### src/rtl/pico_mips_mc_if.sv
// pico_mips_mc_if -- bus bundle between the pico_mips_mc core and its surroundings.
//   imem_addr / imem_data : asynchronous instruction fetch (address = PC)
//   in_valid / sw / in_ack: input handshake, in_ack pulses when sw is consumed
//   LED / led_valid       : display register and its one-cycle update strobe
//   busy / halted         : core status (MUL in progress, HALT state)
//   flags                 : architectural condition flags {Z, C, S}
interface pico_mips_mc_if #(
    parameter int N  = 8,
    parameter int P  = 6,
    parameter int RA = 3
);
    localparam int I = 4 + 2*RA + N;

    logic [P-1:0] imem_addr;
    logic [I-1:0] imem_data;
    logic         in_valid;
    logic [N-1:0] sw;
    logic         in_ack;
    logic [N-1:0] LED;
    logic         led_valid;
    logic         busy;
    logic         halted;
    logic [2:0]   flags;

    modport master (
        output imem_addr, in_ack, LED, led_valid, busy, halted, flags,
        input  imem_data, in_valid, sw
    );

    modport slave (
        input  imem_addr, in_ack, LED, led_valid, busy, halted, flags,
        output imem_data, in_valid, sw
    );
endinterface

### src/rtl/pico_mips_mc.sv
// pico_mips_mc -- small multi-cycle accumulator-style processor.
//   clk   : sole clock, all state changes on the rising edge
//   reset : synchronous, active low; returns the core to RUN at PC 0
//   bus   : pico_mips_mc_if master port (fetch, input handshake, LED, status)
// Instruction word: {opcode[3:0], rd[RA-1:0], rs[RA-1:0], imm[N-1:0]}.
// MUL/MULI run for N cycles in the MUL state on operands captured at decode.
module pico_mips_mc #(
    parameter int N  = 8,
    parameter int P  = 6,
    parameter int RA = 3
) (
    input  logic           clk,
    input  logic           reset,
    pico_mips_mc_if.master bus
);
    localparam int I  = 4 + 2*RA + N;
    localparam int NR = 2**RA;
    localparam int CW = (N > 1) ? $clog2(N) : 1;
    localparam logic [N-1:0] MIN_VAL = {1'b1, {(N-1){1'b0}}};
    localparam logic [N-1:0] MAX_VAL = {1'b0, {(N-1){1'b1}}};

    typedef enum logic [1:0] {RUN, MUL, WAIT_IN, HALT} state_t;
    typedef enum logic [3:0] {
        OP_NOP, OP_ADD, OP_ADDI, OP_SUB, OP_SUBI, OP_MUL, OP_MULI,
        OP_IN, OP_OUT, OP_BEQ, OP_BNE, OP_JMP, OP_HALT
    } opcode_t;

    state_t         state, state_nx;
    logic [P-1:0]   pc, pc_nx, pc_inc;
    logic [N-1:0]   regs [NR];
    logic           fz, fc, fs;
    logic [N-1:0]   led_q;
    logic           led_valid_q;
    logic [CW-1:0]  mul_cnt;
    logic [N-1:0]   mul_a, mul_b;
    logic [RA-1:0]  mul_rd;

    logic [3:0]     opc;
    logic [RA-1:0]  rd_a, rs_a;
    logic [N-1:0]   imm, rd_val, rs_val;

    logic signed [2*N-1:0] ext_a, ext_b, prod;
    logic [N-1:0]   mul_res;

    logic           we, flag_we, z_nx, c_nx, s_nx, led_ld, mul_ld, in_ack_c, arith;
    logic [RA-1:0]  wa;
    logic [N-1:0]   wd;
    logic [N:0]     sum;

    assign opc    = bus.imem_data[I-1 -: 4];
    assign rd_a   = bus.imem_data[I-5 -: RA];
    assign rs_a   = bus.imem_data[I-5-RA -: RA];
    assign imm    = bus.imem_data[N-1:0];
    assign rd_val = regs[rd_a];
    assign rs_val = regs[rs_a];
    assign pc_inc = pc + P'(1);

    // Q1.(N-1) product: bits [2N-2:N-1] of the full signed product; only
    // (-1)x(-1) overflows that range and is clamped to the largest positive.
    assign ext_a   = {{N{mul_a[N-1]}}, mul_a};
    assign ext_b   = {{N{mul_b[N-1]}}, mul_b};
    assign prod    = ext_a * ext_b;
    assign mul_res = (mul_a == MIN_VAL && mul_b == MIN_VAL) ? MAX_VAL : N'(prod >>> (N-1));

    always_comb begin
        state_nx = state;
        pc_nx    = pc;
        we       = 1'b0;
        wa       = rd_a;
        wd       = rd_val;
        flag_we  = 1'b0;
        z_nx     = fz;
        c_nx     = fc;
        s_nx     = fs;
        led_ld   = 1'b0;
        mul_ld   = 1'b0;
        in_ack_c = 1'b0;
        arith    = 1'b0;
        sum      = '0;
        unique case (state)
            RUN: begin
                pc_nx = pc_inc;
                case (opc)
                    OP_ADD:  begin sum = {1'b0, rd_val} + {1'b0, rs_val}; arith = 1'b1; end
                    OP_ADDI: begin sum = {1'b0, rd_val} + {1'b0, imm};    arith = 1'b1; end
                    // Bit N of the N+1-bit difference is the borrow.
                    OP_SUB:  begin sum = {1'b0, rd_val} - {1'b0, rs_val}; arith = 1'b1; end
                    OP_SUBI: begin sum = {1'b0, rd_val} - {1'b0, imm};    arith = 1'b1; end
                    OP_MUL, OP_MULI: begin
                        mul_ld   = 1'b1;
                        pc_nx    = pc;
                        state_nx = MUL;
                    end
                    OP_IN: begin
                        if (bus.in_valid) begin
                            we       = 1'b1;
                            wd       = bus.sw;
                            in_ack_c = 1'b1;
                        end else begin
                            pc_nx    = pc;
                            state_nx = WAIT_IN;
                        end
                    end
                    OP_OUT:  led_ld = 1'b1;
                    OP_BEQ:  if (fz)  pc_nx = imm[P-1:0];
                    OP_BNE:  if (!fz) pc_nx = imm[P-1:0];
                    OP_JMP:  pc_nx = imm[P-1:0];
                    OP_HALT: begin
                        pc_nx    = pc;
                        state_nx = HALT;
                    end
                    default: ;
                endcase
                if (arith) begin
                    we      = 1'b1;
                    wd      = sum[N-1:0];
                    flag_we = 1'b1;
                    z_nx    = (sum[N-1:0] == '0);
                    c_nx    = sum[N];
                    s_nx    = sum[N-1];
                end
            end
            MUL: begin
                if (mul_cnt == CW'(N-1)) begin
                    we       = 1'b1;
                    wa       = mul_rd;
                    wd       = mul_res;
                    flag_we  = 1'b1;
                    z_nx     = (mul_res == '0);
                    c_nx     = 1'b0;
                    s_nx     = mul_res[N-1];
                    pc_nx    = pc_inc;
                    state_nx = RUN;
                end
            end
            WAIT_IN: begin
                if (bus.in_valid) begin
                    we       = 1'b1;
                    wd       = bus.sw;
                    in_ack_c = 1'b1;
                    pc_nx    = pc_inc;
                    state_nx = RUN;
                end
            end
            HALT: ;
            default: ;
        endcase
    end

    always_ff @(posedge clk) begin
        if (!reset) begin
            state       <= RUN;
            pc          <= '0;
            regs        <= '{default: '0};
            fz          <= 1'b0;
            fc          <= 1'b0;
            fs          <= 1'b0;
            led_q       <= '0;
            led_valid_q <= 1'b0;
            mul_cnt     <= '0;
            mul_a       <= '0;
            mul_b       <= '0;
            mul_rd      <= '0;
        end else begin
            state       <= state_nx;
            pc          <= pc_nx;
            if (we) regs[wa] <= wd;
            if (flag_we) begin
                fz <= z_nx;
                fc <= c_nx;
                fs <= s_nx;
            end
            if (led_ld) led_q <= rd_val;
            led_valid_q <= led_ld;
            mul_cnt     <= (state == MUL) ? mul_cnt + CW'(1) : '0;
            if (mul_ld) begin
                mul_a  <= rd_val;
                mul_b  <= (opc == OP_MULI) ? imm : rs_val;
                mul_rd <= rd_a;
            end
        end
    end

    assign bus.imem_addr = pc;
    assign bus.LED       = led_q;
    assign bus.led_valid = led_valid_q;
    assign bus.busy      = (state == MUL);
    assign bus.halted    = (state == HALT);
    // in_ack is combinational so it lands in the consuming cycle; masked in reset.
    assign bus.in_ack    = in_ack_c & reset;
    assign bus.flags     = {fz, fc, fs};
endmodule

### src/flat_wrapper.sv
// flat-port wrapper written by rule: the top's interface ports become plain ports
module pico_mips_mc_flat 
#(
    parameter int N  = 8,
    parameter int P  = 6,
    parameter int RA = 3
)
  (clk, reset, bus_imem_addr, bus_in_ack, bus_LED, bus_led_valid, bus_busy, bus_halted, bus_flags, bus_imem_data, bus_in_valid, bus_sw);
  pico_mips_mc_if #(.N(N), .P(P), .RA(RA)) bus_i ();
  input  logic clk;
  input  logic reset;
  output wire logic [$bits(bus_i.imem_addr)-1:0] bus_imem_addr;
  output wire logic [$bits(bus_i.in_ack)-1:0] bus_in_ack;
  output wire logic [$bits(bus_i.LED)-1:0] bus_LED;
  output wire logic [$bits(bus_i.led_valid)-1:0] bus_led_valid;
  output wire logic [$bits(bus_i.busy)-1:0] bus_busy;
  output wire logic [$bits(bus_i.halted)-1:0] bus_halted;
  output wire logic [$bits(bus_i.flags)-1:0] bus_flags;
  input wire logic [$bits(bus_i.imem_data)-1:0] bus_imem_data;
  input wire logic [$bits(bus_i.in_valid)-1:0] bus_in_valid;
  input wire logic [$bits(bus_i.sw)-1:0] bus_sw;
  assign bus_imem_addr = bus_i.imem_addr;
  assign bus_in_ack = bus_i.in_ack;
  assign bus_LED = bus_i.LED;
  assign bus_led_valid = bus_i.led_valid;
  assign bus_busy = bus_i.busy;
  assign bus_halted = bus_i.halted;
  assign bus_flags = bus_i.flags;
  assign bus_i.imem_data = bus_imem_data;
  assign bus_i.in_valid = bus_in_valid;
  assign bus_i.sw = bus_sw;
  pico_mips_mc #(.N(N), .P(P), .RA(RA)) u_core (.clk(clk), .reset(reset), .bus(bus_i));
endmodule
### config.mk
export PLATFORM = asap7
export DESIGN_NAME = pico_mips_mc_flat
export DESIGN_NICKNAME = d
export VERILOG_FILES = /design/src/rtl/pico_mips_mc_if.sv /design/src/rtl/pico_mips_mc.sv /design/src/flat_wrapper.sv
export SDC_FILE = /design/constraint.sdc
export NUM_CORES = 1
export LEC_CHECK = 0
export BUFFER_PORTS_ARGS = -buffer_cell BUFx2_ASAP7_75t_R
export CAP_MARGIN = 25
export CORE_ASPECT_RATIO = 0.6
export CORE_UTILIZATION = 38
export CORNER = TC
export CTS_BUF_LIST = BUFx8_ASAP7_75t_R
export DETAILED_ROUTE_END_ITERATION = 8
export GPL_TIMING_DRIVEN = 0
export SLEW_MARGIN = 20
export SYNTH_ARGS = -nofsm -noshare
export SYNTH_HDL_FRONTEND = slang
export SYNTH_SLANG_ARGS = --single-unit
### constraint.sdc
# times in ps, capacitances in fF
create_clock -name clk -period 990 [get_ports clk]
set_input_delay 148.5 -clock clk [delete_from_list [all_inputs] [get_ports clk]]
set_output_delay 148.5 -clock clk [all_outputs]
set_load 2 [all_outputs]
; ---- Word-level counts from Yosys, hierarchy flattened
; Cells that the tools add are included.
[word_totals]
out_inout_bits = 21
word_cells = 126
register_bits = 106
inputBits = 29
[op_classes]
n_mux = 54
n_addsub = 6
n_reduce_logical = 14
multipliers = 1
n_lt_le_gt_ge = 4
eq_ne = 24
bitwise_logic = 4
[ops]
columns = op, n
row1 = two-way mux 8 bit, 11
row2 = bitwise mux 64 bit, 1
row3 = binary-select mux 8 bit (select 3 bit), 2
row4 = case mux 9 bit (4 select lines), 1
row5 = case mux 6 bit (5 select lines), 1
row6 = demux 8 bit (select 3 bit), 1
row7 = two-way mux 6 bit, 4
row8 = case mux 8 bit (3 select lines), 1
row9 = "equality test 4 bit, second input constant", 5
row10 = adder 8 x 8 -> 9 bit, 2
row11 = case mux 6 bit (3 select lines), 1
row12 = subtractor 8 x 8 -> 9 bit, 2
row13 = two-way mux 1 bit, 17
row14 = "equality test 4 x 3 -> 1 bit, second input constant", 4
row15 = "equality test 8 bit, second input constant", 2
row16 = logical NOT 8 bit, 2
row17 = multiplier 8 x 8 -> 15 bit, 1
row18 = ">= comparator 4 bit, second input constant", 3
row19 = inverter 3 -> 4 bit, 3
row20 = case mux 2 bit (3 select lines), 2
row21 = case mux 1 bit (2 select lines), 5
row22 = two-way mux 9 bit, 1
row23 = "equality test 4 x 2 -> 1 bit, second input constant", 2
row24 = "adder 6 x 1 -> 6 bit, second input constant", 1
row25 = 25 further kinds, 32

; ---- Logic depth before layout (Yosys ltp)
; Gate-level depths: netlist of the first run.
[logic_depth]
word_depth = 10
ltp_mapped = 22
depth_no_buf = 21

; ---- Worst setup path before layout of the first run
; OpenSTA, ideal clock, no wires.
[synth_path]
path_kind = register to register
start = register u_core.mul_b[0]
end = register u_core.regs[62] (netlist name)
n_path_buf = 2
path_slack_ps = 221.9
arrival_time_ps = 747.9
path_stages_with_launch = 23
cell_sequence = DFFHQNx1 BUFx2 BUFx2 NOR2x1 FAx1 INVx1 FAx1 INVx1 FAx1 INVx1 FAx1 AND2x2 OR2x2 OR4x1 OR3x1 AO31x2 AO221x1 OA211x2 AO32x1 XNOR2x2 OR2x2 AO21x2 OA211x2
[synth_via]
elab_chain_len = 6
[synth_lines]
columns = item, line_no
row1 = "start, declared", pico_mips_mc.sv:35  ; logic [N-1:0] mul_a, mul_b;
row2 = "start signal, assigned", pico_mips_mc.sv:178  ; mul_b <= (opc == OP_MULI) ? imm : rs_val;
row3 = "parallel branches: the longest is 2 deep, another holds multiplier 8 x 8 -> 15 bit", n/a
row4 = two-way mux 8 bit (*), pico_mips_mc.sv:63  ; assign mul_res = (mul_a == MIN_VAL && mul_b == MIN_VAL) ? MAX_VAL : N'(prod >>> (N-1));
row5 = two-way mux 8 bit (*), pico_mips_mc.sv:124  ; if (mul_cnt == CW'(N-1)) begin
row6 = case mux 8 bit (3 select lines) (*), pico_mips_mc.sv:80  ; unique case (state)
row7 = bitwise mux 64 bit (*), pico_mips_mc.sv:167  ; if (we) regs[wa] <= wd;
row8 = "end signal, assigned by index", pico_mips_mc.sv:167
row9 = "end, declared", pico_mips_mc.sv:30  ; logic [N-1:0] regs [NR];
; Mark *: on every way between the ends.
; A chain may end at the register's enable or synchronous reset.

; ---- Worst setup path after layout of the first run
[layout_path]
start = register u_core.mul_b[2]
end = register u_core.regs[38] (netlist name)
; Same word-level chain as after synthesis.

==> flow_summary.ini, run 1 <==
[sta]
tns_ps = 0
fin_crit_ps = 854
setup_violations = 0
hold_viol_final = 0
rsz0062_at_grt = no
max-slew-margin-rel_pct = 48.0
hold_slack_ps = 68.4
timing.final.crit_share_pct = 86.3
timing.final.ws_setup_ps = 136
worstMarginPinSlew_ps = 166
finalMaxSlewViolations = 0
clock.fmax_mhz = 1170
clock_skew_ps = 4.45

[pwr]
cellPowerDensity_nw_per_um2 = 2840
finalPower_mw = 0.438
leakagePower_nw = 140
vdd_ir_drop_max_mv = 1.01

[logic_synthesis]
synthCells = 1253
yosysTopAreaCellShare_pct = 21.4
synthDistinctLibCells = 46
synth_area_leader_cell = DFFHQNx1
synth_seq_area_share_pct = 21.4
yosys-top-cells-area = DFFHQNx1, OA211x2, NAND2x1, FAx1, NOR2x1
syn-num-nets = 1326
netlist_top_cells_count = NAND2x1, OA211x2, INVx1
synth_most_common_cell = NAND2x1
netlist_area_um2 = 144
synth-main-ff-cell = DFFHQNx1
avgSynthCellArea_um2 = 0.115
synth-seq-cells = 106
yosys_warnings = 1
ys_async_sr_fraction_pct = 0

[routing]
totalWireLength_mm = 4.08
drc = 0
antenna_left = 0
drt-initial-drc-count = 352
dr_total_vias = 12104
wire_per_inst_um = 2.81
via_per_inst = 8.34
firstDrtPassIters = 6

[worst_setup_path]
path_common_cell = FAx1
crit_type = flop to flop
r2r_slack_ps = 136
critPathRequiredTime_ps = 1038
critPathMaxStageDelay_ps = 126
timing.critical_path.depth = 19
path_cells = BUFx2 -> NOR2x1 -> FAx1 -> INVx1 -> FAx1 -> INVx1 -> FAx1 -> INVx1 -> FAx1 -> OR2x2 -> OA211x2 -> AO21x1 -> OA31x2 -> AO211x2 -> AO32x1 -> XNOR2x2 -> OR2x2 -> AO21x2 -> OA211x2
cpMaxStageDelayCell = FAx1
path_buf_inv = 4
crit_fanout = 10
r2r_end = u_core.regs[38]
r2r_cells = 19
cp.arrival_ps = 902
r2r-start = u_core.mul_b[2]
crit_family = adder cells
end_kind = flop
start_kind = flop

[floorplan]
fp-row-count = 55
fp.dieArea_um2 = 464
ios = 50
core-area_um2 = 373
die_height_um = 17.1
start_util_pct = 38.7
dieWidth_um = 27.2

[clock_tree]
cts_root_buffer = BUFx8
cts_buffers = 9
cts_setup_buffers = 0
h-tree-depth = 3
ctsLongestPathBuffers = 2
cts.sinks = 106
insertion_delay_ps = 60
postCtsHoldBufs = 0
cts_resized = 0
tritoncts = done
path_clk_slew_ps = 21

[cells_and_area]
antenna_cells = 0
area_growth_pct = 6.66
fin_nets = 1383
fin_area_um2 = 154
drive_gt1_share_pct = 39.0
final_core_util_pct = 41.3
instances_no_fill = 1452

[job]
cap_violations = 0

[grt]
grt_pass1_vias = 10262
grt_use_total_pct = 10.5
grt_pass1_wl_mm = 5.98
grt_max_degree = 17
grt_overflow = 0

[place]
placed_area_um2 = 152
portBuffers = 46
dpl.hpwl_mm = 3.20
gp_congestion = 0.610
placed_cells = 1437
dp_slack_ps = 149

[hold_path]
holdPathStages = 2
hold_start = u_core.mul_cnt[2]
min_to = u_core.mul_cnt[2]
holdCritPathClass = flop to flop

[outcome]
status = completed
[logic make-up after synthesis]
family	synth area share [%]
buffers and inverters	9.63
adders and majority gates	7.22
AOI/OAI and AO/OA	25.8
xor gates and xnor gates	7.70
DFF	21.4
and+or+nand+nor	28.2
[area by class of cell]
| cell class | count | area [um2] |
|---|---|---|
| fillers | 1927 | 219 |
| multi-input cells | 902 | 99.6 |
| flip-flops and latches | 106 | 30.9 |
| plain buffers | 94 | 7.29 |
| inverters | 151 | 6.62 |
| well taps | 138 | 4.02 |
| repair buffers | 46 | 3.35 |
| clock buffers | 11 | 1.92 |
| clock inverters | 4 | 0.321 |
[power breakdown]
part	leakage (nW)	internal, mW	switching (mW)
Sequential	23.4	0.143	0.00895
Clock	2.98	0.0395	0.0464
Combinational	114	0.0922	0.108
Total	140	0.274	0.163
[placed cells by master (no fill, tap or decap), types with 6 or more instances in the layout]
cell type    n
DFFHQNx1   106
AND3x1      29
AO21x1      66
AND2x2      49
BUFx2      132
OA21x2      15
AO32x1      11
INVx1      150
OAI21x1      9
AO221x1     14
OR3x1       56
AOI21x1      9
FAx1        44
OA211x2    161
AND4x1       8
NOR2x1      81
BUFx8       11
XNOR2x2     42
MAJx2       11
AO222x2      6
OR4x1       11
NAND2x1    180
AO22x1       9
OR2x2       30
XOR2x2      23
[per-layer routing]
| layer | GRT usage (%) | wire length, um | up-vias | part of all wire [%] |
|---|---|---|---|---|
| M1 | - | - | 4286 | - |
| M2 | 29.5 | 1840 | 6805 | 45 |
| M3 | 17.0 | 1610 | 928 | 39 |
| M4 | 3.68 | 562 | 83 | 14 |
| M5 | 1.65 | 67 | 2 | 1.6 |
| M6 | 0 | 0 | 0 | 0 |
| M7 | 0 | 0 | - | 0 |
[sequential cells by signal, indices dropped and copies added, names as in the netlist]
signal,count
u_core.bus.led_valid,1
u_core.fz,1
u_core.regs,64
u_core.mul_b,8
u_core.state,2
u_core.fc,1
u_core.mul_cnt,3
u_core.fs,1
u_core.mul_rd,3
u_core.mul_a,8
u_core.bus.LED,8
u_core.bus.imem_addr,6
[tightest hold or removal path, cell delays in order, from the launching register on]
cell,delay [ps]
DFFHQNx1,56
OAI21x1,10
AND4x1,17
[worst max-delay path by stage]
stage,start,to
after floorplan,u_core.mul_b[0],u_core.regs[62]
after global placement,u_core.mul_b[0],u_core.regs[14]
final,u_core.mul_b[2],u_core.regs[38]
after CTS,u_core.mul_b[2],u_core.regs[6]
after detailed placement,u_core.mul_b[3],u_core.regs[38]
after global routing,u_core.mul_b[2],u_core.regs[38]
Power figures use the tool's default switching activity.
==> run 2: changes to the inputs <==
CORE_UTILIZATION = 40   (was 38)
==> run 2 against run 1 <==
Compared with the run above: critical endpoint is now u_core.regs[62]; routed wire length down 0.78%; global-route usage up 0.33 points; hold slack worse by 1.4 ps; via count fell by 2.5%; register-to-register slack improved by 5 ps; count of clock-buffer cells in the layout unchanged; sequential cell count unchanged; power grew 1.1%; design area is 0.29% lower; clock skew decreased by 0.34 ps; sequential power about the same.
==> flow_summary.ini, run 2 (synthesized netlist as in run 1, its figures left out) <==
[outcome]
status = completed

[clock_tree]
h-tree-depth = 3
tritoncts = done
ctsLongestPathBuffers = 2
cts_resized = 0
postCtsHoldBufs = 0
insertion_delay_ps = 60
cts_setup_buffers = 0
cts_root_buffer = BUFx8
path_clk_slew_ps = 20
cts.sinks = 106
cts_buffers = 9

[cells_and_area]
fin_nets = 1383
layout_common_cells = NAND2x1, OA211x2, INVx1
final_core_util_pct = 43.1
antenna_cells = 0
largest-register = u_core.regs
largest_reg_flops = 64
drive_gt1_share_pct = 39.1
layout_commonest_cell = NAND2x1
area_growth_pct = 6.35

[sta]
tns_ps = 0
timing.final.crit_share_pct = 85.7
finalMaxSlewViolations = 0
setup_violations = 0
fin_crit_ps = 849
clock.fmax_mhz = 1180
max-slew-margin-rel_pct = 60.2
rsz0062_at_grt = no
clock_skew_ps = 4.10
hold_viol_final = 0
hold_slack_ps = 67.0
worstMarginPinSlew_ps = 128

[worst_setup_path]
start_kind = flop
end_kind = flop
critPathRequiredTime_ps = 1037
cp.arrival_ps = 896
crit_fanout = 10
crit_type = flop to flop

[floorplan]
ios = 50
fp.dieArea_um2 = 443
die_height_um = 16.7
start_util_pct = 40.5
core-area_um2 = 357
dieWidth_um = 26.5
fp-row-count = 54

[grt]
grt_overflow = 0
grt_use_total_pct = 10.9
grt_pass1_wl_mm = 5.92
grt_max_degree = 19
grt_pass1_vias = 9953

[place]
gp_congestion = 0.640
dpl.hpwl_mm = 3.23
portBuffers = 46

[pwr]
leakagePower_nw = 141
vdd_ir_drop_max_mv = 0.976
pwr-share-clk_pct = 20.5
swShare_pct = 37.6
finalPower_mw = 0.442
cellPowerDensity_nw_per_um2 = 2880
combPwrFrac_pct = 45.1
p_sw_mw = 0.166
p_int_mw = 0.276
seqPwrFrac_pct = 34.4

[routing]
totalWireLength_mm = 4.05
wire_per_inst_um = 2.85
dr_total_vias = 11807
drt-initial-drc-count = 452
drc = 0
via_per_inst = 8.30
firstDrtPassIters = 4
antenna_left = 0

[job]
cap_violations = 0

[hold_path]
holdCritPathClass = flop to flop
run 2: through the flow:
step                cells  setup slack (ps)  cell area (um2)
floorplan            1253               222              144
global placement     1407               143              151
detailed placement   1407               145              151
CTS                  1423               146              154
global route         1423               108              154
finish               1423               141              154
run 2: final cells by class:
cell class / count / area, um2
plain buffers: 94 / 7.29
clock buffers: 11 / 1.92
clock inverters: 5 / 0.744
fillers: 1861 / 203
inverters: 151 / 6.62
multi-input cells: 902 / 99.6
flip-flops and latches: 106 / 30.9
well taps: 108 / 3.15
repair buffers: 46 / 3.35
run 2: path summary, 6_finish.rpt:
kind	start	to	slack [ps]	depth (start not counted)
worst max-delay path	u_core.mul_b[6]	u_core.regs[62]	141	21
worst min-delay path	u_core.mul_cnt[2]	u_core.mul_cnt[2]	67	2
worst max register to register	u_core.mul_b[6]	u_core.regs[62]	141	21
worst min register to register	u_core.mul_cnt[2]	u_core.mul_cnt[2]	67	2
run 2: critical path, stage by stage, from the launching register on:
cell and delay (ps):
DFFHQNx1 73, BUFx2 52, NOR2x1 29, FAx1 45
INVx1 20, FAx1 41, INVx1 20, FAx1 42
INVx1 19, FAx1 88, AND2x2 42, OR2x2 25
OR4x1 38, OR3x1 36, AO31x2 25, AO221x1 30
OA211x2 40, AO32x1 35, XNOR2x2 33, OR2x2 21
AO21x2 36, OA211x2 36
run 2: per-layer routing:
layer,track usage [%],routed length (um)
M5,1.07,38
M6,0,5
M3,16.3,1510
M2,31.6,1850
M7,0,0
M4,4.87,644
run 2: power by group through the flow:
stage / combinational (mW) / sequential, mW / clock, mW
floorplan: 0.164 / 0.155 / 0
global placement: 0.197 / 0.157 / 0
detailed placement: 0.197 / 0.157 / 0
CTS: 0.198 / 0.152 / 0.0915
global route: 0.208 / 0.153 / 0.0954
finish: 0.200 / 0.152 / 0.0906
==> run 3: changes to the inputs <==
ABC_AREA = 1   (was unset)
==> run 3 against run 2 <==
Compared with the run above: power is 15% lower; critical endpoint is now u_core.regs[29]; die area is 0.51% higher; utilization is 0.083 points lower; clock skew is 1.2 ps higher.
==> flow_summary.ini, run 3 <==
[cells_and_area]
fin_nets = 1425
largest_reg_flops = 64
layout_common_cells = AO21x1, INVx1, AOI21x1
largest-register = u_core.regs
layout_commonest_cell = AO21x1
antenna_cells = 0
area_growth_pct = 6.02
drive_gt1_share_pct = 24.6
final_core_util_pct = 43.0

[grt]
grt_overflow = 0
grt_pass1_wl_mm = 5.75
grt_max_degree = 19
grt_use_total_pct = 10.6
grt_pass1_vias = 9842

[clock_tree]
cts_root_buffer = BUFx8
cts_resized = 0
insertion_delay_ps = 62
tritoncts = done
cts_buffers = 9
ctsLongestPathBuffers = 2
path_clk_slew_ps = 22
h-tree-depth = 3
postCtsHoldBufs = 0
cts.sinks = 106
cts_setup_buffers = 0

[routing]
drt-initial-drc-count = 229
via_per_inst = 7.95
antenna_left = 0
firstDrtPassIters = 4
totalWireLength_mm = 3.89
wire_per_inst_um = 2.65
drc = 0
dr_total_vias = 11643

[pwr]
combPwrFrac_pct = 40.4
seqPwrFrac_pct = 37.1
vdd_ir_drop_max_mv = 0.967
swShare_pct = 39.1
leakagePower_nw = 139
cellPowerDensity_nw_per_um2 = 2450
finalPower_mw = 0.377
pwr-share-clk_pct = 22.5
p_int_mw = 0.229
p_sw_mw = 0.148

[worst_setup_path]
critPathRequiredTime_ps = 1035
crit_fanout = 10
end_kind = flop
r2r_cells = 18
cp.arrival_ps = 792
crit_type = flop to flop
start_kind = flop
r2r_slack_ps = 243

[floorplan]
core-area_um2 = 358
start_util_pct = 40.5
ios = 50
dieWidth_um = 26.6
fp-row-count = 54
die_height_um = 16.8
fp.dieArea_um2 = 446

[logic_synthesis]
synthCells = 1295
synth_area_leader_cell = DFFHQNx1
yosys_warnings = 1
synthDistinctLibCells = 42
avgSynthCellArea_um2 = 0.112
ys_async_sr_fraction_pct = 0
yosysTopAreaCellShare_pct = 21.3
netlist_top_cells_count = AO21x1, INVx1, AOI21x1
synth_most_common_cell = AO21x1
synth-main-ff-cell = DFFHQNx1
netlist_area_um2 = 145
syn-num-nets = 1368
synth_seq_area_share_pct = 21.3
synth-seq-cells = 106
yosys-top-cells-area = DFFHQNx1, AO21x1, AOI21x1, NOR2x1, FAx1

[sta]
clock.fmax_mhz = 1340
setup_violations = 0
fin_crit_ps = 747
timing.final.crit_share_pct = 75.5
rsz0062_at_grt = no
hold_viol_final = 0
tns_ps = 0
clock_skew_ps = 5.35
finalMaxSlewViolations = 0
max-slew-margin-rel_pct = 46.7
worstMarginPinSlew_ps = 170

[place]
gp_congestion = 0.608
dpl.hpwl_mm = 3.19
portBuffers = 46

[hold_path]
holdCritPathClass = flop to flop
holdPathStages = 1

[job]
cap_violations = 0

[outcome]
status = completed
## run 3: final timing paths
kind / start / end
setup / recovery: u_core.mul_b[6] / u_core.regs[29]
hold / removal: u_core.mul_rd[0] / u_core.mul_rd[0]
setup reg to reg: u_core.mul_b[6] / u_core.regs[29]
hold reg to reg: u_core.mul_rd[0] / u_core.mul_rd[0]
## run 3: layout make-up
class / instances / area [um2]
Buffer: 70 / 5.83
Multi-Input combinational cell: 926 / 99.8
Clock buffer: 9 / 1.57
Tap cell: 108 / 3.15
Clock inverter: 7 / 0.656
Sequential cell: 106 / 30.9
Fill cell: 1882 / 204
Timing Repair Buffer: 46 / 3.35
Inverter: 193 / 8.65
## run 3: per-stage QoR
stage / worst slack, ps / hold slack (ps) / std cells / cell area [um2]
after floorplan: 334 / 51.0 / 1295 / 145
after global placement: 222 / 54.1 / 1449 / 152
after detailed placement: 222 / 53.7 / 1449 / 152
after CTS: 247 / 54.3 / 1465 / 154
after global routing: 204 / 55.9 / 1465 / 154
final: 243 / 55.1 / 1465 / 154
## run 3: power by group through the flow
stage          clock network [mW]  logic [mW]  registers [mW]
6_report                   0.0848       0.152           0.140
3_3_place_gp                    0       0.151           0.145
3_5_place_dp                    0       0.151           0.145
2_1_floorplan                   0       0.128           0.144
4_1_cts                    0.0859       0.152           0.140
5_1_grt                    0.0900       0.159           0.140
## run 3: cells by family (layout without fill, tap and decap cells)
| kind of cell | Yosys count | after routing | synth area share (%) |
|---|---|---|---|
| AOI/OAI and AO/OA | 503 | 503 | 35.9 |
| and+or+nand+nor | 331 | 331 | 21.3 |
| adders and majority gates | 47 | 47 | 6.46 |
| buffers and inverters | 263 | 325 | 9.97 |
| DFF | 106 | 106 | 21.3 |
| xor gates and xnor gates | 45 | 45 | 4.99 |
## run 3: worst max-delay path, cell delays in order (launching register included)
cell and delay [ps]:
DFFHQNx1 59, BUFx2 43, NOR2x1 28, FAx1 46, INVx1 20, FAx1 49, INVx1 22, FAx1 42
INVx1 20, FAx1 68, XOR2x2 53, AND3x1 31, AND2x2 24, AOI21x1 24, OAI21x1 28, AO21x1 22
AO21x1 24, AOI211x1 84, AOI21x1 30
## run 3: metal layers
layer | wire (um) | up-vias | global-route usage (%)
M1 | - | 4285 | -
M6 | 0 | 0 | 0
M7 | 0 | - | 0
M5 | 53 | 0 | 1.39
M2 | 1840 | 6500 | 31.0
M4 | 538 | 54 | 3.98
M3 | 1460 | 804 | 15.8
